**config.mk**
```make
export PLATFORM = ihp-sg13g2
export DESIGN_NAME = stage_mem_flat
export DESIGN_NICKNAME = d
export VERILOG_FILES = /design/src/rtl/stage_mem_pkg.sv /design/src/rtl/stage_mem_if.sv /design/src/rtl/stage_mem_align.sv /design/src/rtl/stage_mem.sv /design/src/flat_wrapper.sv
export SDC_FILE = /design/constraint.sdc
export NUM_CORES = 1
export LEC_CHECK = 0
export ABC_CLOCK_PERIOD_IN_PS = 3850
export BUFFER_PORTS_ARGS = -buffer_cell sg13g2_buf_2
export CORE_MARGIN = 25
export CORE_UTILIZATION = 55
export CTS_BUF_LIST = sg13g2_buf_8
export DETAILED_ROUTE_END_ITERATION = 7
export PLACE_DENSITY = 0.87
export RECOVER_POWER = 100
export SETUP_SLACK_MARGIN = 0.05
export SLEW_MARGIN = 20
export SYNTH_ARGS = -nofsm -noshare
export SYNTH_HDL_FRONTEND = slang
export SYNTH_HIERARCHICAL = 1
export SYNTH_SLANG_ARGS = --single-unit
export TNS_END_PERCENT = 1
```
**constraint.sdc**
```tcl
create_clock -name clk -period 3.85 [get_ports clk]
set_input_delay 0.1925 -clock clk [delete_from_list [all_inputs] [get_ports clk]]
set_output_delay 0.1925 -clock clk [all_outputs]
set_load 0.05 [all_outputs]
```
**src/rtl/stage_mem_pkg.sv**
```systemverilog
// Shared types and constants for the RV32I MEM stage: FSM states, load/store
// func3 codes and a legality helper used by the alignment logic.
package stage_mem_pkg;

    typedef enum logic [1:0] {
        ST_IDLE = 2'd0,
        ST_REQ  = 2'd1,
        ST_RESP = 2'd2,
        ST_DONE = 2'd3
    } state_e;

    localparam logic [2:0] F3_LB  = 3'b000;
    localparam logic [2:0] F3_LH  = 3'b001;
    localparam logic [2:0] F3_LW  = 3'b010;
    localparam logic [2:0] F3_LBU = 3'b100;
    localparam logic [2:0] F3_LHU = 3'b101;
    localparam logic [2:0] F3_SB  = 3'b000;
    localparam logic [2:0] F3_SH  = 3'b001;
    localparam logic [2:0] F3_SW  = 3'b010;

    function automatic logic f3_legal(input logic is_store, input logic [2:0] f3);
        logic ok;
        if (is_store) begin
            ok = (f3 == F3_SB) || (f3 == F3_SH) || (f3 == F3_SW);
        end else begin
            ok = (f3 == F3_LB) || (f3 == F3_LH) || (f3 == F3_LW) ||
                 (f3 == F3_LBU) || (f3 == F3_LHU);
        end
        return ok;
    endfunction

endpackage

```
**src/rtl/stage_mem_if.sv**
```systemverilog
// Data-memory request/grant/response bus between the MEM stage and data memory.
interface stage_mem_if;
    logic        dmem_req;
    logic        dmem_we;
    logic [31:0] dmem_addr;
    logic [31:0] dmem_wdata;
    logic [3:0]  dmem_be;
    logic        dmem_gnt;
    logic        dmem_rvalid;
    logic [31:0] dmem_rdata;

    modport master (
        output dmem_req, dmem_we, dmem_addr, dmem_wdata, dmem_be,
        input  dmem_gnt, dmem_rvalid, dmem_rdata
    );

    modport slave (
        input  dmem_req, dmem_we, dmem_addr, dmem_wdata, dmem_be,
        output dmem_gnt, dmem_rvalid, dmem_rdata
    );
endinterface

```
**src/rtl/stage_mem_align.sv**
```systemverilog
// Combinational lane logic: byte enables and replicated store data, load
// extraction with sign/zero extension, and the misaligned/illegal flag.
module mem_align
    import stage_mem_pkg::*;
(
    input  logic [2:0]  func3_i,
    input  logic [1:0]  addr_lo_i,
    input  logic        is_store_i,
    input  logic [31:0] store_data_i,
    input  logic [31:0] rdata_i,
    output logic [3:0]  be_o,
    output logic [31:0] wdata_o,
    output logic [31:0] load_data_o,
    output logic        bad_o
);

    logic [31:0] shifted;
    logic [7:0]  byte_val;
    logic [15:0] half_val;

    always_comb begin
        shifted  = rdata_i >> {addr_lo_i, 3'b000};
        byte_val = shifted[7:0];
        half_val = addr_lo_i[1] ? rdata_i[31:16] : rdata_i[15:0];

        be_o    = 4'b1111;
        wdata_o = store_data_i;
        if (is_store_i) begin
            case (func3_i[1:0])
                2'b00: begin
                    be_o    = 4'b0001 << addr_lo_i;
                    wdata_o = {4{store_data_i[7:0]}};
                end
                2'b01: begin
                    be_o    = addr_lo_i[1] ? 4'b1100 : 4'b0011;
                    wdata_o = {2{store_data_i[15:0]}};
                end
                default: ;
            endcase
        end

        case (func3_i)
            F3_LB:   load_data_o = {{24{byte_val[7]}}, byte_val};
            F3_LH:   load_data_o = {{16{half_val[15]}}, half_val};
            F3_LW:   load_data_o = rdata_i;
            F3_LBU:  load_data_o = {24'h0, byte_val};
            F3_LHU:  load_data_o = {16'h0, half_val};
            default: load_data_o = 32'h0;
        endcase

        // func3[1:0] encodes the access width for every legal load and store
        bad_o = !f3_legal(is_store_i, func3_i) ||
                ((func3_i[1:0] == 2'b01) && addr_lo_i[0]) ||
                ((func3_i[1:0] == 2'b10) && (addr_lo_i != 2'b00));
    end

endmodule

```
**src/rtl/stage_mem.sv**
```systemverilog
// RV32I MEM stage: drives the data-memory handshake, stalls the pipeline
// while an access is outstanding and formats load results for MEM/WB.
module stage_mem
    import stage_mem_pkg::*;
#(
    parameter int WAIT_MAX = 16,
    parameter int CNT_W    = 5
) (
    input  logic        clk,
    input  logic        rstn,
    input  logic        me_valid,
    input  logic        me_mem_read,
    input  logic        me_mem_write,
    input  logic [2:0]  me_func3_code,
    input  logic [31:0] me_alu_o,
    input  logic [31:0] me_regs_data2,
    stage_mem_if.master dmem,
    output logic        me_stall,
    output logic [31:0] me_load_data,
    output logic        me_misalign,
    output logic        me_bus_err
);

    state_e      state_q, state_d;
    logic [CNT_W-1:0] cnt_q, cnt_d;
    logic        req_q, req_d;
    logic        we_q, we_d;
    logic [31:0] addr_q, addr_d;
    logic [31:0] wdata_q, wdata_d;
    logic [3:0]  be_q, be_d;
    logic [1:0]  off_q, off_d;
    logic [2:0]  f3_q, f3_d;
    logic        store_q, store_d;
    logic [31:0] load_q, load_d;
    logic        misalign_q, misalign_d;
    logic        bus_err_q, bus_err_d;

    logic        start;
    logic        is_store_live;
    logic        in_idle;
    logic        timeout;
    logic [2:0]  al_f3;
    logic [1:0]  al_off;
    logic        al_store;
    logic [3:0]  al_be;
    logic [31:0] al_wdata;
    logic [31:0] al_load;
    logic        al_bad;

    assign start         = me_valid && (me_mem_read || me_mem_write);
    assign is_store_live = me_mem_write && !me_mem_read;
    assign in_idle       = (state_q == ST_IDLE);
    assign timeout       = (cnt_q >= CNT_W'(WAIT_MAX - 1));

    // Live fields decide legality at start; registered ones format the response
    assign al_f3    = in_idle ? me_func3_code : f3_q;
    assign al_off   = in_idle ? me_alu_o[1:0] : off_q;
    assign al_store = in_idle ? is_store_live : store_q;

    mem_align u_align (
        .func3_i      (al_f3),
        .addr_lo_i    (al_off),
        .is_store_i   (al_store),
        .store_data_i (me_regs_data2),
        .rdata_i      (dmem.dmem_rdata),
        .be_o         (al_be),
        .wdata_o      (al_wdata),
        .load_data_o  (al_load),
        .bad_o        (al_bad)
    );

    always_comb begin
        state_d    = state_q;
        cnt_d      = cnt_q;
        req_d      = req_q;
        we_d       = we_q;
        addr_d     = addr_q;
        wdata_d    = wdata_q;
        be_d       = be_q;
        off_d      = off_q;
        f3_d       = f3_q;
        store_d    = store_q;
        load_d     = 32'h0;
        misalign_d = 1'b0;
        bus_err_d  = 1'b0;

        case (state_q)
            ST_IDLE: begin
                if (start) begin
                    f3_d    = me_func3_code;
                    off_d   = me_alu_o[1:0];
                    store_d = is_store_live;
                    if (al_bad) begin
                        misalign_d = 1'b1;
                        state_d    = ST_DONE;
                    end else begin
                        req_d   = 1'b1;
                        we_d    = is_store_live;
                        addr_d  = {me_alu_o[31:2], 2'b00};
                        wdata_d = al_wdata;
                        be_d    = al_be;
                        cnt_d   = '0;
                        state_d = ST_REQ;
                    end
                end
            end
            ST_REQ: begin
                if (dmem.dmem_gnt) begin
                    req_d = 1'b0;
                    if (store_q) begin
                        state_d = ST_DONE;
                    end else if (dmem.dmem_rvalid) begin
                        load_d  = al_load;
                        state_d = ST_DONE;
                    end else begin
                        cnt_d   = cnt_q + CNT_W'(1);
                        state_d = ST_RESP;
                    end
                end else if (timeout) begin
                    req_d     = 1'b0;
                    bus_err_d = 1'b1;
                    state_d   = ST_DONE;
                end else begin
                    cnt_d = cnt_q + CNT_W'(1);
                end
            end
            ST_RESP: begin
                if (dmem.dmem_rvalid) begin
                    load_d  = al_load;
                    state_d = ST_DONE;
                end else if (timeout) begin
                    bus_err_d = 1'b1;
                    state_d   = ST_DONE;
                end else begin
                    cnt_d = cnt_q + CNT_W'(1);
                end
            end
            ST_DONE: begin
                state_d = ST_IDLE;
            end
            default: state_d = ST_IDLE;
        endcase
    end

    always_ff @(posedge clk or negedge rstn) begin
        if (!rstn) begin
            state_q    <= ST_IDLE;
            cnt_q      <= '0;
            req_q      <= 1'b0;
            we_q       <= 1'b0;
            addr_q     <= 32'h0;
            wdata_q    <= 32'h0;
            be_q       <= 4'h0;
            off_q      <= 2'b00;
            f3_q       <= 3'b000;
            store_q    <= 1'b0;
            load_q     <= 32'h0;
            misalign_q <= 1'b0;
            bus_err_q  <= 1'b0;
        end else begin
            state_q    <= state_d;
            cnt_q      <= cnt_d;
            req_q      <= req_d;
            we_q       <= we_d;
            addr_q     <= addr_d;
            wdata_q    <= wdata_d;
            be_q       <= be_d;
            off_q      <= off_d;
            f3_q       <= f3_d;
            store_q    <= store_d;
            load_q     <= load_d;
            misalign_q <= misalign_d;
            bus_err_q  <= bus_err_d;
        end
    end

    // Stall is held low while reset is asserted even if EX presents a load
    assign me_stall = rstn && ((in_idle && start) ||
                               (state_q == ST_REQ) || (state_q == ST_RESP));

    assign dmem.dmem_req   = req_q;
    assign dmem.dmem_we    = we_q;
    assign dmem.dmem_addr  = addr_q;
    assign dmem.dmem_wdata = wdata_q;
    assign dmem.dmem_be    = be_q;
    assign me_load_data    = load_q;
    assign me_misalign     = misalign_q;
    assign me_bus_err      = bus_err_q;

endmodule

```
**src/flat_wrapper.sv**
```systemverilog
// flat-port wrapper written by rule: the top's interface ports become plain ports
module stage_mem_flat import stage_mem_pkg::*;
#(
    parameter int WAIT_MAX = 16,
    parameter int CNT_W    = 5
)
  (clk, rstn, me_valid, me_mem_read, me_mem_write, me_func3_code, me_alu_o, me_regs_data2, me_stall, me_load_data, me_misalign, me_bus_err, dmem_dmem_req, dmem_dmem_we, dmem_dmem_addr, dmem_dmem_wdata, dmem_dmem_be, dmem_dmem_gnt, dmem_dmem_rvalid, dmem_dmem_rdata);
  stage_mem_if dmem_i ();
  input  logic clk;
  input  logic rstn;
  input  logic me_valid;
  input  logic me_mem_read;
  input  logic me_mem_write;
  input  logic [2:0] me_func3_code;
  input  logic [31:0] me_alu_o;
  input  logic [31:0] me_regs_data2;
  output logic me_stall;
  output logic [31:0] me_load_data;
  output logic me_misalign;
  output logic me_bus_err;
  output wire logic [$bits(dmem_i.dmem_req)-1:0] dmem_dmem_req;
  output wire logic [$bits(dmem_i.dmem_we)-1:0] dmem_dmem_we;
  output wire logic [$bits(dmem_i.dmem_addr)-1:0] dmem_dmem_addr;
  output wire logic [$bits(dmem_i.dmem_wdata)-1:0] dmem_dmem_wdata;
  output wire logic [$bits(dmem_i.dmem_be)-1:0] dmem_dmem_be;
  input wire logic [$bits(dmem_i.dmem_gnt)-1:0] dmem_dmem_gnt;
  input wire logic [$bits(dmem_i.dmem_rvalid)-1:0] dmem_dmem_rvalid;
  input wire logic [$bits(dmem_i.dmem_rdata)-1:0] dmem_dmem_rdata;
  assign dmem_dmem_req = dmem_i.dmem_req;
  assign dmem_dmem_we = dmem_i.dmem_we;
  assign dmem_dmem_addr = dmem_i.dmem_addr;
  assign dmem_dmem_wdata = dmem_i.dmem_wdata;
  assign dmem_dmem_be = dmem_i.dmem_be;
  assign dmem_i.dmem_gnt = dmem_dmem_gnt;
  assign dmem_i.dmem_rvalid = dmem_dmem_rvalid;
  assign dmem_i.dmem_rdata = dmem_dmem_rdata;
  stage_mem #(.WAIT_MAX(WAIT_MAX), .CNT_W(CNT_W)) u_core (.clk(clk), .rstn(rstn), .me_valid(me_valid), .me_mem_read(me_mem_read), .me_mem_write(me_mem_write), .me_func3_code(me_func3_code), .me_alu_o(me_alu_o), .me_regs_data2(me_regs_data2), .dmem(dmem_i), .me_stall(me_stall), .me_load_data(me_load_data), .me_misalign(me_misalign), .me_bus_err(me_bus_err));
endmodule
```
**ihp-sg13g2_excerpts/config.mk**
```make
# From ihp-sg13g2/config.mk (excerpt)
# The design's config.mk overrides what is set with ?=.
export DONT_USE_CELLS += \
sg13g2_lgcp_1 \
sg13g2_sighold \
sg13g2_slgcp_1 \
sg13g2_dfrbp_2
export CORE_MARGIN ?= 17.5
export PLACE_DENSITY ?= 0.65
export MIN_ROUTING_LAYER    ?= Metal2
export MAX_ROUTING_LAYER    ?= Metal5
```
**ihp-sg13g2_excerpts/tech.lef**
```lef
# From ihp-sg13g2/lef/sg13g2_tech.lef (excerpt)
LAYER Metal2
  TYPE ROUTING ;
  DIRECTION VERTICAL ;
  PITCH 0.48 ;
  WIDTH 0.20 ;
END Metal2
LAYER Metal3
  TYPE ROUTING ;
  DIRECTION HORIZONTAL ;
  PITCH 0.42 ;
  WIDTH 0.20 ;
END Metal3
LAYER Metal4
  TYPE ROUTING ;
  DIRECTION VERTICAL ;
  PITCH 0.48 ;
  WIDTH 0.20 ;
END Metal4
LAYER Metal5
  TYPE ROUTING ;
  DIRECTION HORIZONTAL ;
  PITCH 0.42 ;
  WIDTH 0.20 ;
END Metal5
# From ihp-sg13g2/lef/sg13g2_stdcell.lef (excerpt)
SITE CoreSite
  CLASS CORE ;
  SIZE 0.48 BY 3.78 ;
END CoreSite
```
**ihp-sg13g2_excerpts/setRC.tcl**
```tcl
# From ihp-sg13g2/setRC.tcl (excerpt)
# kohm/um and pF/um, for estimates until the routed wires are extracted.
set_layer_rc -layer Metal2 -resistance 2.53519E-03 -capacitance 1.69121E-04
set_layer_rc -layer Metal3 -resistance 1.54329E-03 -capacitance 1.82832E-04
set_layer_rc -layer Metal4 -resistance 6.31424E-04 -capacitance 1.66454E-04
set_layer_rc -layer Metal5 -resistance 6.84051E-04 -capacitance 8.57431E-05
set_wire_rc -signal -resistance 2.07259E-03 -capacitance 1.73072E-04
set_wire_rc -clock -resistance 2.48603E-03 -capacitance 1.44812E-04
```
**ihp-sg13g2_excerpts/cells.lib**
```liberty
/* Parts of the Liberty data used for synthesis and timing (excerpt, values as in the source).
   Cells: for some kinds of gate, the type with the most total area after synthesis of the first
   run. Some cells of the worst setup path after synthesis of the first run are included. Delay
   tables are given for some arcs of that path. Of an arc's conditions, only those that set its
   delay on the path are kept. Everything else is left out. */
/* ihp-sg13g2/lib/sg13g2_stdcell_typ_1p20V_25C.lib */
library (sg13g2_stdcell_typ_1p20V_25C) {
  delay_model : table_lookup;
  capacitive_load_unit (1,pf);
  leakage_power_unit : "1pW";
  time_unit : "1ns";
  voltage_unit : "1V";
  nom_temperature : 25;
  nom_voltage : 1.2;
  operating_conditions (sg13g2_stdcell_typ_1p20V_25C) {
    process : 1;
    temperature : 25;
    voltage : 1.2;
  }
  lu_table_template (TIMING_DELAY_7x7ds1) {
    variable_1 : input_net_transition;
    variable_2 : total_output_net_capacitance;
  }
  cell (sg13g2_a21oi_1) {
    area : 9.072;
    cell_leakage_power : 114.477;
    pin (Y) {
      direction : "output";
      function : "!((A1*A2)+B1)";
    }
    pin (A1) {
      direction : "input";
      capacitance : 0.00301392;
    }
    pin (A2) {
      direction : "input";
      capacitance : 0.00304949;
    }
    pin (B1) {
      direction : "input";
      capacitance : 0.00287829;
    }
  }
  cell (sg13g2_a22oi_1) {
    area : 10.8486;
    pin (Y) {
      direction : "output";
      function : "!((A1*A2)+(B1*B2))";
      timing () {
        related_pin : "B2";
        timing_sense : negative_unate;
        timing_type : combinational;
        when : "(A1 * !A2)";
        cell_rise (TIMING_DELAY_7x7ds1) {
          index_1 ("0.0186, 0.0966, 0.174, 0.3294, 0.6408, 1.263, 2.5074");
          index_2 ("0.001, 0.0234, 0.039, 0.0648, 0.108, 0.18, 0.3");
          values ( \
            "0.0488768, 0.181292, 0.271338, 0.41983, 0.66821, 1.08206, 1.77091", \
            "0.0767183, 0.216653, 0.307048, 0.455959, 0.704842, 1.11851, 1.80894", \
            "0.0944001, 0.250369, 0.341671, 0.49049, 0.739276, 1.15394, 1.84245", \
            "0.118289, 0.310258, 0.410019, 0.563008, 0.81227, 1.22599, 1.91567", \
            "0.150558, 0.4019, 0.523683, 0.69707, 0.958837, 1.37604, 2.06512", \
            "0.191179, 0.527392, 0.684325, 0.902302, 1.20882, 1.66016, 2.35871", \
            "0.240286, 0.68933, 0.902984, 1.18863, 1.58235, 2.12844, 2.91052" \
          );
        }
      }
    }
    pin (A1) {
      direction : "input";
      capacitance : 0.00310361;
    }
    pin (A2) {
      direction : "input";
      capacitance : 0.00309569;
    }
    pin (B1) {
      direction : "input";
      capacitance : 0.00303787;
    }
    pin (B2) {
      direction : "input";
      capacitance : 0.00301539;
    }
  }
  cell (sg13g2_and2_1) {
    area : 9.072;
    cell_leakage_power : 137.61;
    pin (X) {
      direction : "output";
      function : "(A*B)";
    }
    pin (A) {
      direction : "input";
      capacitance : 0.00254256;
    }
    pin (B) {
      direction : "input";
      capacitance : 0.00253612;
    }
  }
  cell (sg13g2_dfrbpq_1) {
    area : 48.9888;
    cell_leakage_power : 510.516;
    pin (Q) {
      direction : "output";
      function : "IQ";
      timing () {
        related_pin : "CLK";
        timing_sense : non_unate;
        timing_type : rising_edge;
        cell_fall (TIMING_DELAY_7x7ds1) {
          index_1 ("0.0186, 0.0966, 0.174, 0.3294, 0.6408, 1.263, 2.5074");
          index_2 ("0.001, 0.0234, 0.039, 0.0648, 0.108, 0.18, 0.3");
          values ( \
            "0.154285, 0.209118, 0.243731, 0.300859, 0.396453, 0.555453, 0.820278", \
            "0.191894, 0.246853, 0.281603, 0.338701, 0.434144, 0.593605, 0.857955", \
            "0.217177, 0.272107, 0.306819, 0.363899, 0.459339, 0.618299, 0.883161", \
            "0.253708, 0.308658, 0.343414, 0.400468, 0.495945, 0.654813, 0.919667", \
            "0.304544, 0.359502, 0.394272, 0.451322, 0.546755, 0.705678, 0.97054", \
            "0.373717, 0.428682, 0.463415, 0.520528, 0.615938, 0.774976, 1.03977", \
            "0.460282, 0.51517, 0.549932, 0.607023, 0.702482, 0.861511, 1.12629" \
          );
        }
      }
    }
    pin (CLK) {
      direction : "input";
      capacitance : 0.00276968;
    }
    pin (D) {
      direction : "input";
      capacitance : 0.00141962;
    }
    pin (RESET_B) {
      direction : "input";
      capacitance : 0.00508666;
    }
    ff (IQ,IQN) {
      clear : "RESET_B'";
      clocked_on : "CLK";
      next_state : "D";
    }
  }
  cell (sg13g2_inv_1) {
    area : 5.4432;
    pin (Y) {
      direction : "output";
      function : "!(A)";
      timing () {
        related_pin : "A";
        timing_sense : negative_unate;
        timing_type : combinational;
        cell_rise (TIMING_DELAY_7x7ds1) {
          index_1 ("0.0186, 0.0966, 0.174, 0.3294, 0.6408, 1.263, 2.5074");
          index_2 ("0.001, 0.0234, 0.039, 0.0648, 0.108, 0.18, 0.3");
          values ( \
            "0.0205647, 0.0848969, 0.128137, 0.199515, 0.318905, 0.518173, 0.849492", \
            "0.0398334, 0.127379, 0.172342, 0.243951, 0.363448, 0.563548, 0.894211", \
            "0.0494593, 0.16103, 0.211237, 0.285953, 0.405855, 0.604919, 0.93662", \
            "0.06145, 0.213087, 0.276414, 0.363301, 0.491278, 0.693125, 1.02497", \
            "0.0755205, 0.288689, 0.374069, 0.487653, 0.64212, 0.86334, 1.20383", \
            "0.0904964, 0.386189, 0.508826, 0.663145, 0.869187, 1.1435, 1.52963", \
            "0.103076, 0.507299, 0.680755, 0.904929, 1.19043, 1.56201, 2.05537" \
          );
        }
      }
    }
    pin (A) {
      direction : "input";
      capacitance : 0.00286745;
    }
  }
  cell (sg13g2_mux2_1) {
    area : 18.144;
    cell_leakage_power : 246.339;
    pin (X) {
      direction : "output";
      function : "(!S*A0)+(S*A1)";
    }
    pin (A0) {
      direction : "input";
      capacitance : 0.00278055;
    }
    pin (A1) {
      direction : "input";
      capacitance : 0.00288461;
    }
    pin (S) {
      direction : "input";
      capacitance : 0.00505031;
    }
  }
}
```
* Yosys cells after proc, flatten, opt, wreduce, memory -nomap -nowiden *
Index checks and enable logic that the tools add are counted.

storage, ports and cells
  word-level logic and storage cells = 103
  output and inout bits = 105
  memories kept = 0
  RAM bits = 0
  memory bits (read-only) = 0
  input port bits = 106
  latch bits = 0
  flip-flop bits (word level) = 115

cells by class
  bitwise operators = 1
  div/mod/pow operators = 0
  $add $sub $neg = 1
  shift-type cells = 2
  eq/ne operators = 15
  multiply operators = 0
  muxes and demuxes = 43
  order comparisons = 1
  reduce and logical (&&, ||, !) cells = 27

operators by type and width
  cell                   number
  $pmux W32 S5           1
  $mux W32               4
  $pmux W32 S2           2
  $mux W5                7
  $shr A32 B5 Y8         1
  $mux W16               1
  $pmux W5 S3            1
  $mux W2                7
  $mux W1                13
  $logic_or A1 B1 Y1     9
  $mux W4                2
  $pmux W2 S4            1
  $pmux W4 S2            1
  $eq A2 B2 Y1 const B   3
  $eq A3 B3 Y1 const B   2
  $logic_and A1 B1 Y1    6
  $ne A3 B3 Y1 const B   2
  $reduce_and A6 Y1      1
  $add A5 B1 Y5 const B  1
  $ge A5 B4 Y1 const B   1
  $eq A2 B1 Y1 const B   2
  $logic_not A2 Y1       2
  $ne A2 B2 Y1 const B   2
  $pmux W1 S2            2
  other kinds (14)       16

* Depth between registers and ports, before layout *
Gate-level depths: netlist of the first run.

  depth after elaboration = 14
  gate-level depth with buffers = 13
  gate-level depth less buffers = 8

* By module *
Netlist of the first run, hierarchy kept.

by module, submodules not included
  module     cells each  times used  area an instance (µm²)
  stage_mem  311         1           8277.2
  mem_align  204         1           2193.1

* Least setup slack after synthesis of the first run *
No wires, ideal clock.

  kind = flip-flop to flip-flop
  start point = register u_core.state_q[0]
  end point = register u_core.addr_q[25] (netlist: u_core/dmem.dmem_addr[25])
  required time = 3.727 ns
  clock period less this slack = 1.973 ns
  path buffers = 5
  arrival = 1.850 ns
  library setup time = 0.123 ns
  stages on the path, launching flop included = 13
  setup slack = 1.877 ns
  cell sequence = dfrbpq_1 nor2_1 mux2_1 buf_1 buf_1 a22oi_1 a22oi_1 inv_1 and2_1 buf_8 buf_16 buf_16 mux2_1

between the ends
  word-level cells in the longest chain between the ends = 13
  elaborated cells on any way between the ends = 24

ends and longest elaborated chain
  what                                              RTL line                                  source
  from (decl)                                       stage_mem.sv:24                           state_e state_q, state_d;
  from (signal assigned)                            stage_mem.sv:161                          state_q <= state_d;
  $logic_not A2 Y1 *                                stage_mem.sv:52                           assign in_idle = (state_q == ST_IDLE);
  $mux W3 *                                         stage_mem.sv:56                           assign al_f3 = in_idle ? me_func3_code : f3_q;
  net u_core.al_f3[0]                               stage_mem.sv:42                           logic [2:0] al_f3;
  $eq A3 B1 Y1 or $logic_not A3 Y1 (tied branches)  stage_mem_pkg.sv:24, stage_mem_pkg.sv:26
  $logic_or A1 B1 Y1 (2 in a row)                   stage_mem_pkg.sv:24, stage_mem_pkg.sv:26
  $logic_or A1 B1 Y1                                stage_mem_pkg.sv:26                       ok = (f3 == F3_LB) || (f3 == F3_LH) || (f3 == F3_LW) ||
  $logic_or A1 B1 Y1                                stage_mem_pkg.sv:27                       (f3 == F3_LBU) || (f3 == F3_LHU);
  $mux W1                                           stage_mem_pkg.sv:23                       if (is_store) begin
  $logic_not A1 Y1                                  stage_mem_align.sv:52                     bad_o = !f3_legal(is_store_i, func3_i) ||
  $logic_or A1 B1 Y1                                stage_mem_align.sv:52
  $logic_or A1 B1 Y1 *                              stage_mem_align.sv:53                     ((func3_i[1:0] == 2'b01) && addr_lo_i[0]) ||
  net u_core.al_bad                                 stage_mem.sv:48                           logic al_bad;
  $not A1 Y1 (no source line) *                     -
  $reduce_and A3 Y1 (no source line) *              -
  to (signal assigned)                              stage_mem.sv:165                          addr_q <= addr_d;
  to (decl)                                         stage_mem.sv:28                           logic [31:0] addr_q, addr_d;

The timed path passes the listed nets; every way through them passes the cells marked *.
A chain may end at the register's enable or synchronous reset.

* Worst setup path after layout of the first run *
  start point = register u_core.state_q[0]
  end point = register u_core.wdata_q[1] (netlist: u_core/dmem.dmem_wdata[1])

between the ends
  word-level cells in the longest chain between the ends = 13
  elaborated cells on any way between the ends = 25

ends and longest elaborated chain
  what                                              RTL line                                  source
  $logic_not A2 Y1 *                                stage_mem.sv:52
  $mux W3 *                                         stage_mem.sv:56
  net u_core.al_f3[0]                               stage_mem.sv:42
  $eq A3 B1 Y1 or $logic_not A3 Y1 (tied branches)  stage_mem_pkg.sv:24, stage_mem_pkg.sv:26
  $logic_or A1 B1 Y1 (2 in a row)                   stage_mem_pkg.sv:24, stage_mem_pkg.sv:26
  $logic_or A1 B1 Y1                                stage_mem_pkg.sv:26
  $logic_or A1 B1 Y1                                stage_mem_pkg.sv:27
  $mux W1                                           stage_mem_pkg.sv:23
  $logic_not A1 Y1                                  stage_mem_align.sv:52
  $logic_or A1 B1 Y1                                stage_mem_align.sv:52
  $logic_or A1 B1 Y1 *                              stage_mem_align.sv:53
  net u_core.al_bad                                 stage_mem.sv:48
  $not A1 Y1 (no source line) *                     -
  $reduce_and A3 Y1 (no source line) *              -
  to (signal assigned)                              stage_mem.sv:166                          wdata_q <= wdata_d;
  to (decl)                                         stage_mem.sv:29                           logic [31:0] wdata_q, wdata_d;

Marks and branches as above.

* Cells and area after synthesis of the first run, for the excerpt's cell types *
cells by type
  library cell      number  total area (µm²)
  dfrbpq_1          115     5633.7
  mux2_1            93      1687.4
  and2_1            40      362.9
  a21oi_1           38      344.7
  a22oi_1           17      184.4
  inv_1             17      92.5
  other types (21)  195     2164.6
  total             515     10470.3

* Cell delays on the worst setup path before layout of the first run *
No wires, ideal clock.

launch
  kind = flip-flop to flip-flop
  clock arrival at the launching flip-flop = 0.0000 ns

arcs
  library cell  timing arc  edges         slew at the input (ns)  fanout  load capacitance (pF)  cell delay (ns)  arrival at the output (ns)
  dfrbpq_1      CLK to Q    rise to fall  0.0000                  7       0.0232                 0.1995           0.1995
  nor2_1        A to Y      fall to rise  0.0780                  9       0.0398                 0.2913           0.4908
  mux2_1        S to X      rise to fall  0.3392                  7       0.0182                 0.2758           0.7666
  buf_1         A to X      fall to fall  0.0777                  10      0.0281                 0.1444           0.9110
  buf_1         A to X      fall to fall  0.0942                  10      0.0306                 0.1571           1.0681
  a22oi_1       B2 to Y     fall to rise  0.1016                  1       0.0032                 0.0914           1.1595
  a22oi_1       A2 to Y     rise to fall  0.0768                  4       0.0117                 0.1187           1.2781
  inv_1         A to Y      fall to rise  0.1059                  3       0.0090                 0.0731           1.3512
  and2_1        A to X      rise to rise  0.0597                  1       0.0087                 0.1071           1.4583
  buf_8         A to X      rise to rise  0.0541                  6       0.0609                 0.0967           1.5550
  buf_16        A to X      rise to rise  0.0446                  10      0.0631                 0.0809           1.6359
  buf_16        A to X      rise to rise  0.0306                  10      0.0467                 0.0708           1.7068
  mux2_1        S to X      rise to fall  0.0261                  1       0.0014                 0.1431           1.8498

end of the path
  arrival = 1.8498 ns
  required time = 3.7266 ns
  setup slack = 1.8768 ns

==> run metrics, run 1 <==
Net Sw Frac 34.63%; Net Sw Power 0.002121 W; Final Hold Viols 0; crit share post-route 63.41%; clk sinks 115; clock root buffer buf_8; initial antenna violation count 0; Tightest Pin Transition 0.5507 ns; most used cell, CP buf_1; Pleak 447.5 nW; max-fanout violation count 1; synthesized area per cell 20.33 um^2; first-pass GRT wire length 38,430 um; Post-Route WL 25,790 um; fin crit period 2.441 ns; Internal Power 0.004004 W; nets 895; number of max-cap violations 0; PwrDens 466.2 nW/um^2; cells along the critical path nor2_1 -> buf_1 -> mux2_1 -> nor2_1 -> a22oi_1 -> inv_1 -> and2_1 -> buf_1 -> buf_1 -> buf_1 -> mux2_2; register area 5634 um^2; post-synthesis cell area 10,470 um^2; clock tree buffer depth 3; Critical Path AT 2.62 ns; Clk pwr share 22.4%; Worst slew margin 78.04%; most frequent cells in the layout 160 x buf_1, 115 x dfrbpq_1, 104 x buf_2, 93 x mux2_1, 49 x buf_8; CTS Buf Count 49; vias in the first global route 5,030; CP peak stage delay 0.26 ns; Critical Path RT 4.03 ns; post-DR vias/cell 6.084; number of remaining DRC errors 0; startpoint types flip-flop; H-Tree Depth 5; Post-DRT Antenna Nets 0; clock skew 0.006332 ns; clk slew on worst S/H paths 0.03 ns; area of the core 18,680 um^2; Routability Congestion 0.6112; I/O pin count 211; largest cells by area after synthesis dfrbpq_1 54%, mux2_1 16%, and2_1 3.5%, a21oi_1 3.3%, mux2_2 2.9%; Ant. Diodes 0; Clk Latency, worst-skew pair 0.30 ns; Cells after Synth 515; register area share after synthesis 53.81%; Fin Setup TNS 0 ns; Pre-antenna DRT Iters 4; Post-DP Area 12,160 um^2; worst-path fanout max 8; Synth Register Bits 115; Final Non-Filler Cells 800; Ys Warns 5; r2r worst-path depth 11; Logic pwr share 37.6%; Final Instance Area 13,140 um^2; dpl cells 738; failing checks fanout limit; share of cells above drive strength 1 21.13%; grt ovf 0; DIE AREA 35,340 um^2; hold-fix buffers at CTS 0; RSZ-0062 raised after global routing no; final setup fails 0; post-synth top area cell dfrbpq_1; critical path type reg2reg; min-delay worst type in2reg; sequential power share 40.0%; CTS tree built; Tot Pwr 0.006126 W; initial core utilization 56.05%; Layout fillers 861; Tapcells 0; GRT Resource Usage Total 9.649%; post-CTS sizing 0; Post-CTS Setup Bufs 0; Initial DRC Count 410; CP max stage cell mux2_1; Cell variety after synth 27; status complete, but fails checks; worst hold stages 2; FMAX 0.4096 GHz; Max Slew Vio Count 0; num rows 36; Layout area overhead 25.49%; hpwl dp 20,840 um; CP Capture Type flip-flop; most common cell after layout, fill and taps aside buf_1; Routed WL per cell 32.24 um; largest net degree at the start of global routing 17; Max VDD drop 3.754 mV; post-synth top area share 53.81%; DR vias 4,867; die height 188.0 um; Die X 188.0 um; area of the multi-input gates 4068 um^2; Port-buffer cells 208
## path summary, 6_finish.rpt
path / slack [ns] / to / from
setup / recovery: 1.41 / u_core/dmem.dmem_wdata[1]$_DFFE_PN0P_ / u_core/state_q[0]$_DFFE_PN0P_
hold / removal: 0.09 / u_core/dmem.dmem_addr[7]$_DFFE_PN0P_ / me_alu_o[7]
min in group asynchronous: 0.26 / u_core/me_load_data[18]$_DFF_PN0_ / rstn
max in group asynchronous: 2.62 / u_core/me_load_data[3]$_DFF_PN0_ / rstn
hold reg to reg: 0.29 / u_core/dmem.dmem_req$_DFFE_PN0P_ / u_core/dmem.dmem_req$_DFFE_PN0P_
setup reg to reg: 1.41 / u_core/dmem.dmem_wdata[1]$_DFFE_PN0P_ / u_core/state_q[0]$_DFFE_PN0P_
## state kept, by name (all words and copies together), names as in the netlist
| register | flops |
|---|---|
| u_core/cnt_q | 5 |
| u_core/dmem.dmem_addr | 30 |
| u_core/dmem.dmem_be | 4 |
| u_core/dmem.dmem_req | 1 |
| u_core/dmem.dmem_wdata | 32 |
| u_core/dmem.dmem_we | 1 |
| u_core/f3_q | 3 |
| u_core/me_bus_err | 1 |
| u_core/me_load_data | 32 |
| u_core/me_misalign | 1 |
| u_core/off_q | 2 |
| u_core/state_q | 2 |
| u_core/store_q | 1 |
## layout make-up
cell class	instances	share of cell area, %
clock buffer	49	8.796
clock inverter	13	0.5385
inverter	17	0.7042
multi-input combinational	340	30.96
sequential	115	42.87
tie	2	0.1105
timing repair buffer	264	16.02
## per-stage QoR
stage | setup WS (ns) | hold WS [ns] | utilization [%]
2_1_floorplan | 1.877 | 0.2636 | -
3_3_place_gp | 1.596 | 0.2806 | 65.08
3_5_place_dp | 1.434 | 0.2851 | 65.08
4_1_cts | 1.409 | 0.07146 | 71.65
5_1_grt | 1.153 | 0.06438 | 70.34
6_report | 1.409 | 0.08606 | 70.34
## synth_stat cells
cell type / count
and3_1: 4
mux2_1: 93
dfrbpq_1: 115
nor3_1: 2
nand4_1: 1
tielo: 1
mux2_2: 15
a21o_1: 2
or2_1: 2
nor3_2: 1
buf_8: 7
buf_2: 7
and2_1: 40
nand2_1: 39
o21ai_1: 32
inv_1: 17
a22oi_1: 17
a221oi_1: 3
nor2b_1: 15
nand3_1: 5
buf_4: 4
nand2b_1: 5
nor2_1: 16
buf_16: 4
a21oi_2: 10
a21oi_1: 38
buf_1: 20
## power by group through the flow
stage               registers, W  logic [W]  clock network, W
finish                   0.00245    0.00230           0.00137
CTS                      0.00246    0.00243           0.00138
global route             0.00249    0.00246           0.00145
global placement         0.00244    0.00235                 0
detailed placement       0.00246    0.00241                 0
floorplan                0.00309    0.00123                 0
## cells by family (layout without fill, tap and decap cells)
group | count (synthesis) | after routing | synth area share, %
muxes | 108 | 108 | 18.98
DFF | 115 | 115 | 53.81
AOI/OAI and AO/OA | 102 | 102 | 9.871
and+or+nand+nor | 130 | 130 | 10.54
buffers and inverters | 59 | 343 | 6.741
other | 1 | 2 | 0.06932
## per-layer routing
metal | wire length, um | up-vias | global-route usage, %
Metal3 | 11220 | 156 | 14.69
Metal2 | 13730 | 2288 | 25.02
Metal5 | 0 | - | 0
Metal4 | 838 | 0 | 0.02478
Metal1 | - | 2423 | -
## worst max-delay path, delay by kind of cell, from the launching register on
kind / cells / cell delay (ns)
compound gates: 1 / 0.18
buf+inv: 5 / 0.91
flops: 1 / 0.23
mux: 2 / 0.49
simple gates: 3 / 0.53
(Power assumes the default switching activity.)
==> inputs of run 2 (changes only) <==
--- a/config.mk
+++ b/config.mk
@@ -5,13 +5,14 @@
 export SDC_FILE = /design/constraint.sdc
 export NUM_CORES = 1
 export LEC_CHECK = 0
-export ABC_CLOCK_PERIOD_IN_PS = 3850
+export ABC_AREA = 1
+export ABC_CLOCK_PERIOD_IN_PS = 2000
 export BUFFER_PORTS_ARGS = -buffer_cell sg13g2_buf_2
 export CORE_MARGIN = 25
-export CORE_UTILIZATION = 55
+export CORE_UTILIZATION = 48
 export CTS_BUF_LIST = sg13g2_buf_8
 export DETAILED_ROUTE_END_ITERATION = 7
-export PLACE_DENSITY = 0.87
+export PLACE_DENSITY = 0.8
 export RECOVER_POWER = 100
 export SETUP_SLACK_MARGIN = 0.05
 export SLEW_MARGIN = 20
==> constraint.sdc (replaced) <==
create_clock -name clk -period 2 [get_ports clk]
set_input_delay 0.1 -clock clk [delete_from_list [all_inputs] [get_ports clk]]
set_output_delay 0.1 -clock clk [all_outputs]
set_load 0.05 [all_outputs]
==> run 2 against run 1 <==
  * The flow still finishes with violations (fanout limit)
  * Via count rose by 6.1%
  * Synthesized area shrank 0.69%
  * Global-route usage down 0.74 points
  * Count of clock-buffer cells in the layout stayed put
  * Critical path type unchanged
  * Critical endpoint is now u_core/dmem.dmem_addr[10]$_DFFE_PN0P_
  * Largest power group is now combinational logic
  * Highest routed layer is now Metal5
==> run metrics, run 2 <==
CP peak stage delay 0.23 ns (-0.03 ns); nets 1,027 (+15%); largest net degree at the start of global routing 17 (unchanged); dpl cells 835 (+13%); Worst slew margin 89.28% (+11 points); status complete, but fails checks; Critical Path RT 2.17 ns (-1.86 ns); area of the core 21,030 um^2 (+13%); Worst R2R Start u_core/state_q[1]$_DFFE_PN0P_; Cells after Synth 597 (+16%); Worst Path Buf+Inv 4 (-1); Tightest Pin Transition 0.2688 ns (-0.2819 ns); DR vias 5,163 (+6.1%); Port-buffer cells 208 (unchanged); CTS Buf Count 49 (unchanged); hpwl dp 20,690 um (-0.75%); num rows 38 (+5.6%); Layout area overhead 33.80%; clock root buffer buf_8; final setup fails 0 (unchanged); delay-heaviest family, CP simple AND/OR/NAND/NOR gates; Ant. Diodes 0 (unchanged); fin crit period 1.793 ns (-0.6485 ns); die height 197.2 um (+4.9%); Ys Warns 5 (unchanged); post-synthesis cell area 10,400 um^2 (-0.69%); min-delay worst type in2reg; Post-DRT Antenna Nets 0 (unchanged); grt ovf 0 (unchanged); Routability Congestion 0.5956 (-2.6%); Layout fillers 1,052 (+22%); Final Hold Viols 0 (unchanged); DP Worst Slack 0.2383 ns (-1.196 ns); crit share post-route 89.64% (+26 points); post-synth top area cell dfrbpq_1; clk slew on worst S/H paths 0.02 ns (about the same); Final Non-Filler Cells 932 (+17%); Post-synth top flop dfrbpq_1; Synth Register Bits 115 (unchanged); CTS tree built; synthesized area per cell 17.42 um^2 (-14%); clk sinks 115 (unchanged); sequential power share 38.7% (-1.3 points); most common cell after layout, fill and taps aside buf_1; most used cell, CP nand2_1; GRT Resource Usage Total 8.913% (-0.74 points); number of max-cap violations 0 (unchanged); Cell variety after synth 23 (-15%); post-synth top area share 54.18% (+0.37 points); Post-Route WL 26,790 um (+3.9%); number of remaining DRC errors 0 (unchanged); setup ws final 0.2073 ns (-1.201 ns); first-pass GRT wire length 38,790 um (+0.96%); Most Used Layer, Global Route Metal2; area of the multi-input gates 3966 um^2 (-2.5%); failing checks fanout limit; post-CTS sizing 0 (unchanged); CP max stage cell mux2_1; RSZ-0062 raised after global routing yes; Tapcells 0 (unchanged); cells along the critical path inv_4 -> nand2_2 -> nand2_1 -> o21ai_1 -> inv_1 -> nand2_1 -> nand2_1 -> nand3_1 -> nor2_1 -> buf_8 -> buf_1 -> mux2_1; hold_sp me_func3_code[1]; CP Capture Type flip-flop; I/O pin count 211 (unchanged); Metal2 Use GR 22.86% (-2.2 points); Logic pwr share 39.2% (+1.6 points); Worst Setup SP u_core/state_q[1]$_DFFE_PN0P_; critical path type reg2reg; Worst Hold Slack 0.01337 ns (-0.07268 ns); clock skew 0.007762 ns (+0.001430 ns); Die X 197.2 um (+4.9%); FMAX 0.5578 GHz (+36%); vias in the first global route 5,193 (+3.2%); DIE AREA 38,880 um^2 (+10%); Max Slew Vio Count 0 (unchanged); Metal3 global-route usage 13.74% (-0.96 points); count leader, synth nand2_1; Net Sw Power 0.004200 W (+98%); PwrDens 868.4 nW/um^2 (+86%); H-Tree Depth 5 (unchanged); max-fanout violation count 1 (unchanged); register area 5634 um^2 (unchanged); Net Sw Frac 34.76% (+0.13 points); largest cells by area after synthesis dfrbpq_1 54%, mux2_1 13%, nand2_1 8.2%, nand3_1 4.7%, o21ai_1 4.3%; initial antenna violation count 0 (unchanged); clock tree buffer depth 3 (unchanged); Clk Latency, worst-skew pair 0.30 ns (about the same); Internal Power 0.007882 W (+97%); routing usage on Metal4 0.05682% (+0.032 points); Clk pwr share 22.0% (-0.4 points); share of cells above drive strength 1 18.35% (-2.8 points); Max VDD drop 21.63 mV (+480%); Pre-antenna DRT Iters 4 (unchanged); Routed WL per cell 28.74 um (-11%); startpoint types flip-flop; Pleak 547.6 nW (+22%); most frequent cells in the layout 167 x buf_1, 117 x nand2_1, 115 x dfrbpq_1, 107 x buf_2, 74 x mux2_1; register area share after synthesis 54.18% (+0.37 points); post-DR vias/cell 5.540 (-8.9%); Initial DRC Count 398 (-2.9%); worst-path fanout max 8 (unchanged); Commonest cells post-synth 117 x nand2_1, 115 x dfrbpq_1, 74 x mux2_1; initial core utilization 49.45% (-6.6 points); Critical Path AT 1.96 ns (-0.66 ns)
run 2: cell types whose count changed after synthesis, sizes merged, moves of 24 or more:
cell,delta
nand2,+84
nand3,+49
and2,-40
inv,+37
a21oi,-34
mux2,-34
nor2b,+24
run 2: what timing repair did:
item | CTS | global route
setup endpoints to repair | 0 | 22
setup buffers | 0 | 3
hold buffers | 24 | 8
hold endpoints to repair | 24 | 8
run 2: path summary, 6_finish.rpt:
check | to | slack [ns] | depth (start not counted)
setup / recovery | u_core/dmem.dmem_addr[10]$_DFFE_PN0P_ | 0.21 | 12
hold / removal | u_core/f3_q[1]$_DFFE_PN0P_ | 0.01 | 3
setup reg to reg | u_core/dmem.dmem_addr[10]$_DFFE_PN0P_ | 0.21 | 12
hold reg to reg | u_core/off_q[1]$_DFFE_PN0P_ | 0.29 | 2
max in group asynchronous | u_core/cnt_q[4]$_DFFE_PN0P_ | 1.11 | 4
min in group asynchronous | u_core/me_load_data[12]$_DFF_PN0_ | 0.23 | 2
run 2: logic make-up (layout without fill, tap and decap cells):
logic type / count (synthesis) / count (layout) / share of synthesized area, %
other: 1 / 2 / 0.06980
buffers and inverters: 91 / 425 / 7.521
DFF: 115 / 115 / 54.18
muxes: 74 / 74 / 12.91
AOI/OAI and AO/OA: 63 / 63 / 5.496
and+or+nand+nor: 253 / 253 / 19.82
run 2: routing by layer:
metal	wire (um)	part of all wire (%)
Metal2	14480	54
Metal3	11640	43
Metal4	638	2.4
Metal5	26	0.097
run 2: area by class of cell:
type,count,area share (%)
clock inverter,13,0.5086
sequential,115,40.49
clock buffer,49,8.307
multi-input combinational,390,28.51
tie,2,0.1043
inverter,54,2.191
timing repair buffer,309,19.89
run 2: power by group through the flow:
stage          logic [W]  registers (W)  clock network [W]
2_1_floorplan    0.00232        0.00597                  0
3_3_place_gp     0.00480        0.00469                  0
3_5_place_dp     0.00487        0.00470                  0
4_1_cts          0.00492        0.00469            0.00268
5_1_grt          0.00509        0.00476            0.00280
6_report         0.00474        0.00468            0.00266
run 2: per-stage QoR:
step	total power [W]	util (%)	cell area, um^2	TNS (ns)
after detailed placement	0.009566	58.69	12340	0
after global placement	0.009490	58.69	12340	0
final	0.01208	66.16	13910	0
after CTS	0.01230	66.38	13960	0
after floorplan	0.008292	-	10410	0
after global routing	0.01265	66.16	13910	-0.002079
run 2: worst reg2reg max path: cells and delay by family (launching register included):
family / cells / stage delay [ns]
simple gates: 6 / 0.59
buf+inv: 4 / 0.56
mux: 1 / 0.23
flops: 1 / 0.20
compound gates: 1 / 0.11
==> inputs of run 3 (changes only) <==
--- a/config.mk
+++ b/config.mk
@@ -13,8 +13,8 @@
 export CTS_BUF_LIST = sg13g2_buf_8
 export DETAILED_ROUTE_END_ITERATION = 7
 export PLACE_DENSITY = 0.8
-export RECOVER_POWER = 100
 export SETUP_SLACK_MARGIN = 0.05
+export SKIP_CTS_REPAIR_TIMING = 1
 export SLEW_MARGIN = 20
 export SYNTH_ARGS = -nofsm -noshare
 export SYNTH_HDL_FRONTEND = slang
==> run 3 against run 2 <==
  * The run still ends with fanout limit unresolved
  * First-iteration DRC count shrank 26%
  * Global-route usage shrank 0.18 points
  * Clock power is essentially flat
  * Maximum frequency shrank 0.72%
  * Register-to-register slack is essentially flat
  * Via count grew 0.45%
  * Wire length shrank 0.13%
  * Die area is the same
  * Critical path depth grew 2
  * Power grew 1.7%
  * Critical path type unchanged
  * Critical endpoint is now u_core/me_load_data[12]$_DFF_PN0_
==> run metrics, run 3 (synthesis gave the netlist of run 2 again) <==
Ant. Diodes 0 (unchanged); CTS tree built; CTS Buf Count 49 (unchanged); grt ovf 0 (unchanged); Final Hold Viols 0 (unchanged); Metal2 Use GR 22.03% (-0.83 points); routing usage on Metal4 0.05682% (unchanged); Layout area overhead 35.82%; Max VDD drop 21.34 mV (-1.3%); CP Capture Type flip-flop; clock skew 0.006645 ns (-0.001117 ns); post-DR vias/cell 5.570 (+0.55%); number of max-cap violations 0 (unchanged); clk slew on worst S/H paths 0.02 ns (about the same); Initial DRC Count 293 (-26%); RSZ-0062 raised after global routing yes; failing checks fanout limit; most common cell after layout, fill and taps aside buf_2; Fin Setup TNS 0 ns (unchanged); Post-Route WL 26,750 um (-0.13%); Final Non-Filler Cells 931 (-0.11%); Worst slew margin 89.57% (+0.29 points); first-pass GRT wire length 37,970 um (-2.1%); max-fanout violation count 1 (unchanged); worst-path fanout max 8 (unchanged); Post-DRT Antenna Nets 0 (unchanged); dpl cells 835 (unchanged); DR vias 5,186 (+0.45%); clock tree buffer depth 3 (unchanged); initial core utilization 49.45% (unchanged); clock root buffer buf_8; most frequent cells in the layout 214 x buf_2, 117 x nand2_1, 115 x dfrbpq_1, 74 x mux2_1, 63 x inv_1; Port-buffer cells 208 (unchanged); die height 197.2 um (unchanged); GRT Resource Usage Total 8.730% (-0.18 points); Most Used Layer, Global Route Metal2; Metal3 global-route usage 13.74% (unchanged); FMAX 0.5538 GHz (-0.72%); largest net degree at the start of global routing 17 (unchanged); H-Tree Depth 5 (unchanged); Critical Path AT 1.97 ns (about the same); hpwl dp 20,690 um (unchanged); Tapcells 0 (unchanged); initial antenna violation count 0 (unchanged); share of cells above drive strength 1 30.29% (+12 points); vias in the first global route 5,109 (-1.6%); Max Slew Vio Count 0 (unchanged); Die X 197.2 um (unchanged); fin crit period 1.806 ns (+0.01295 ns); area of the core 21,030 um^2 (unchanged); critical path type reg2reg; PwrDens 869.6 nW/um^2 (+0.14%); I/O pin count 211 (unchanged); startpoint types flip-flop; Routability Congestion 0.5956 (unchanged); Routed WL per cell 28.74 um (about the same); nets 1,026 (-0.097%); min-delay worst type in2reg; num rows 38 (unchanged); final setup fails 0 (unchanged); Pleak 548.1 nW (about the same); crit share post-route 90.28% (+0.65 points); Clk Latency, worst-skew pair 0.29 ns (about the same); Layout fillers 1,002 (-4.8%); clk sinks 115 (unchanged); DIE AREA 38,880 um^2 (unchanged); Pre-antenna DRT Iters 4 (unchanged); Critical Path RT 2.17 ns (about the same); Tightest Pin Transition 0.2616 ns (-0.007231 ns); status complete, but fails checks; number of remaining DRC errors 0 (unchanged)
[run 3: changes by cell type in the layout (fill, tap and decap cells not counted), sizes merged]
cell | before | now
buf | 326 | 325
[run 3: critical path: stages, from the launching register on]
cell and delay, ns:
dfrbpq_1 0.21, inv_4 0.05, nand2_2 0.10, buf_2 0.14, o21ai_1 0.18, buf_1 0.15
inv_2 0.06, buf_1 0.15, nor2_1 0.10, nand2_2 0.07, nand2_1 0.07, buf_1 0.17
nand2_1 0.08, nand3_1 0.05, nor2b_1 0.10
[run 3: area by class of cell]
type	count	area, um^2	area share (%)
clock inverter	13	70.76	0.5010
clock buffer	49	1156	8.183
multi-input combinational	390	3975	28.15
tie	2	14.52	0.1028
inverter	54	304.8	2.158
sequential	115	5634	39.89
timing repair buffer	308	2968	21.02
[run 3: power breakdown]
part | total (W) | internal [W] | switching (W)
sequential | 0.00469 | 0.00440 | 0.000290
combinational | 0.00493 | 0.00187 | 0.00306
clock | 0.00266 | 0.00181 | 0.000853
[run 3: through the flow]
stage | setup slack, ns | hold slack, ns | cell area [um^2] | utilization, % | total power [W]
floorplan | 0.1901 | 0.1970 | 10410 | - | 0.008292
global placement | 0.2977 | 0.2798 | 12340 | 58.69 | 0.009490
detailed placement | 0.2383 | 0.2833 | 12340 | 58.69 | 0.009566
CTS | 0.2168 | -0.01887 | 13570 | 64.52 | 0.01227
global route | 0.01444 | 0.002632 | 14120 | 67.16 | 0.01285
finish | 0.1943 | 0.01379 | 14120 | 67.16 | 0.01228
[run 3: per-layer routing]
layer / vias to the layer above / wire length [um]
Metal1: 2694 / -
Metal2: 2358 / 14430
Metal3: 131 / 11600
Metal4: 3 / 705
Metal5: - / 20
[run 3: final timing paths]
path | start | end | slack [ns] | depth (start not counted)
max | u_core/state_q[1]$_DFFE_PN0P_ | u_core/me_load_data[12]$_DFF_PN0_ | 0.19 | 14
min | me_func3_code[1] | u_core/f3_q[1]$_DFFE_PN0P_ | 0.01 | 3
max reg2reg | u_core/state_q[1]$_DFFE_PN0P_ | u_core/me_load_data[12]$_DFF_PN0_ | 0.19 | 14
min reg2reg | u_core/off_q[1]$_DFFE_PN0P_ | u_core/off_q[1]$_DFFE_PN0P_ | 0.29 | 2
max in group asynchronous | rstn | u_core/cnt_q[4]$_DFFE_PN0P_ | 1.26 | 4
min in group asynchronous | rstn | u_core/me_load_data[12]$_DFF_PN0_ | 0.17 | 2
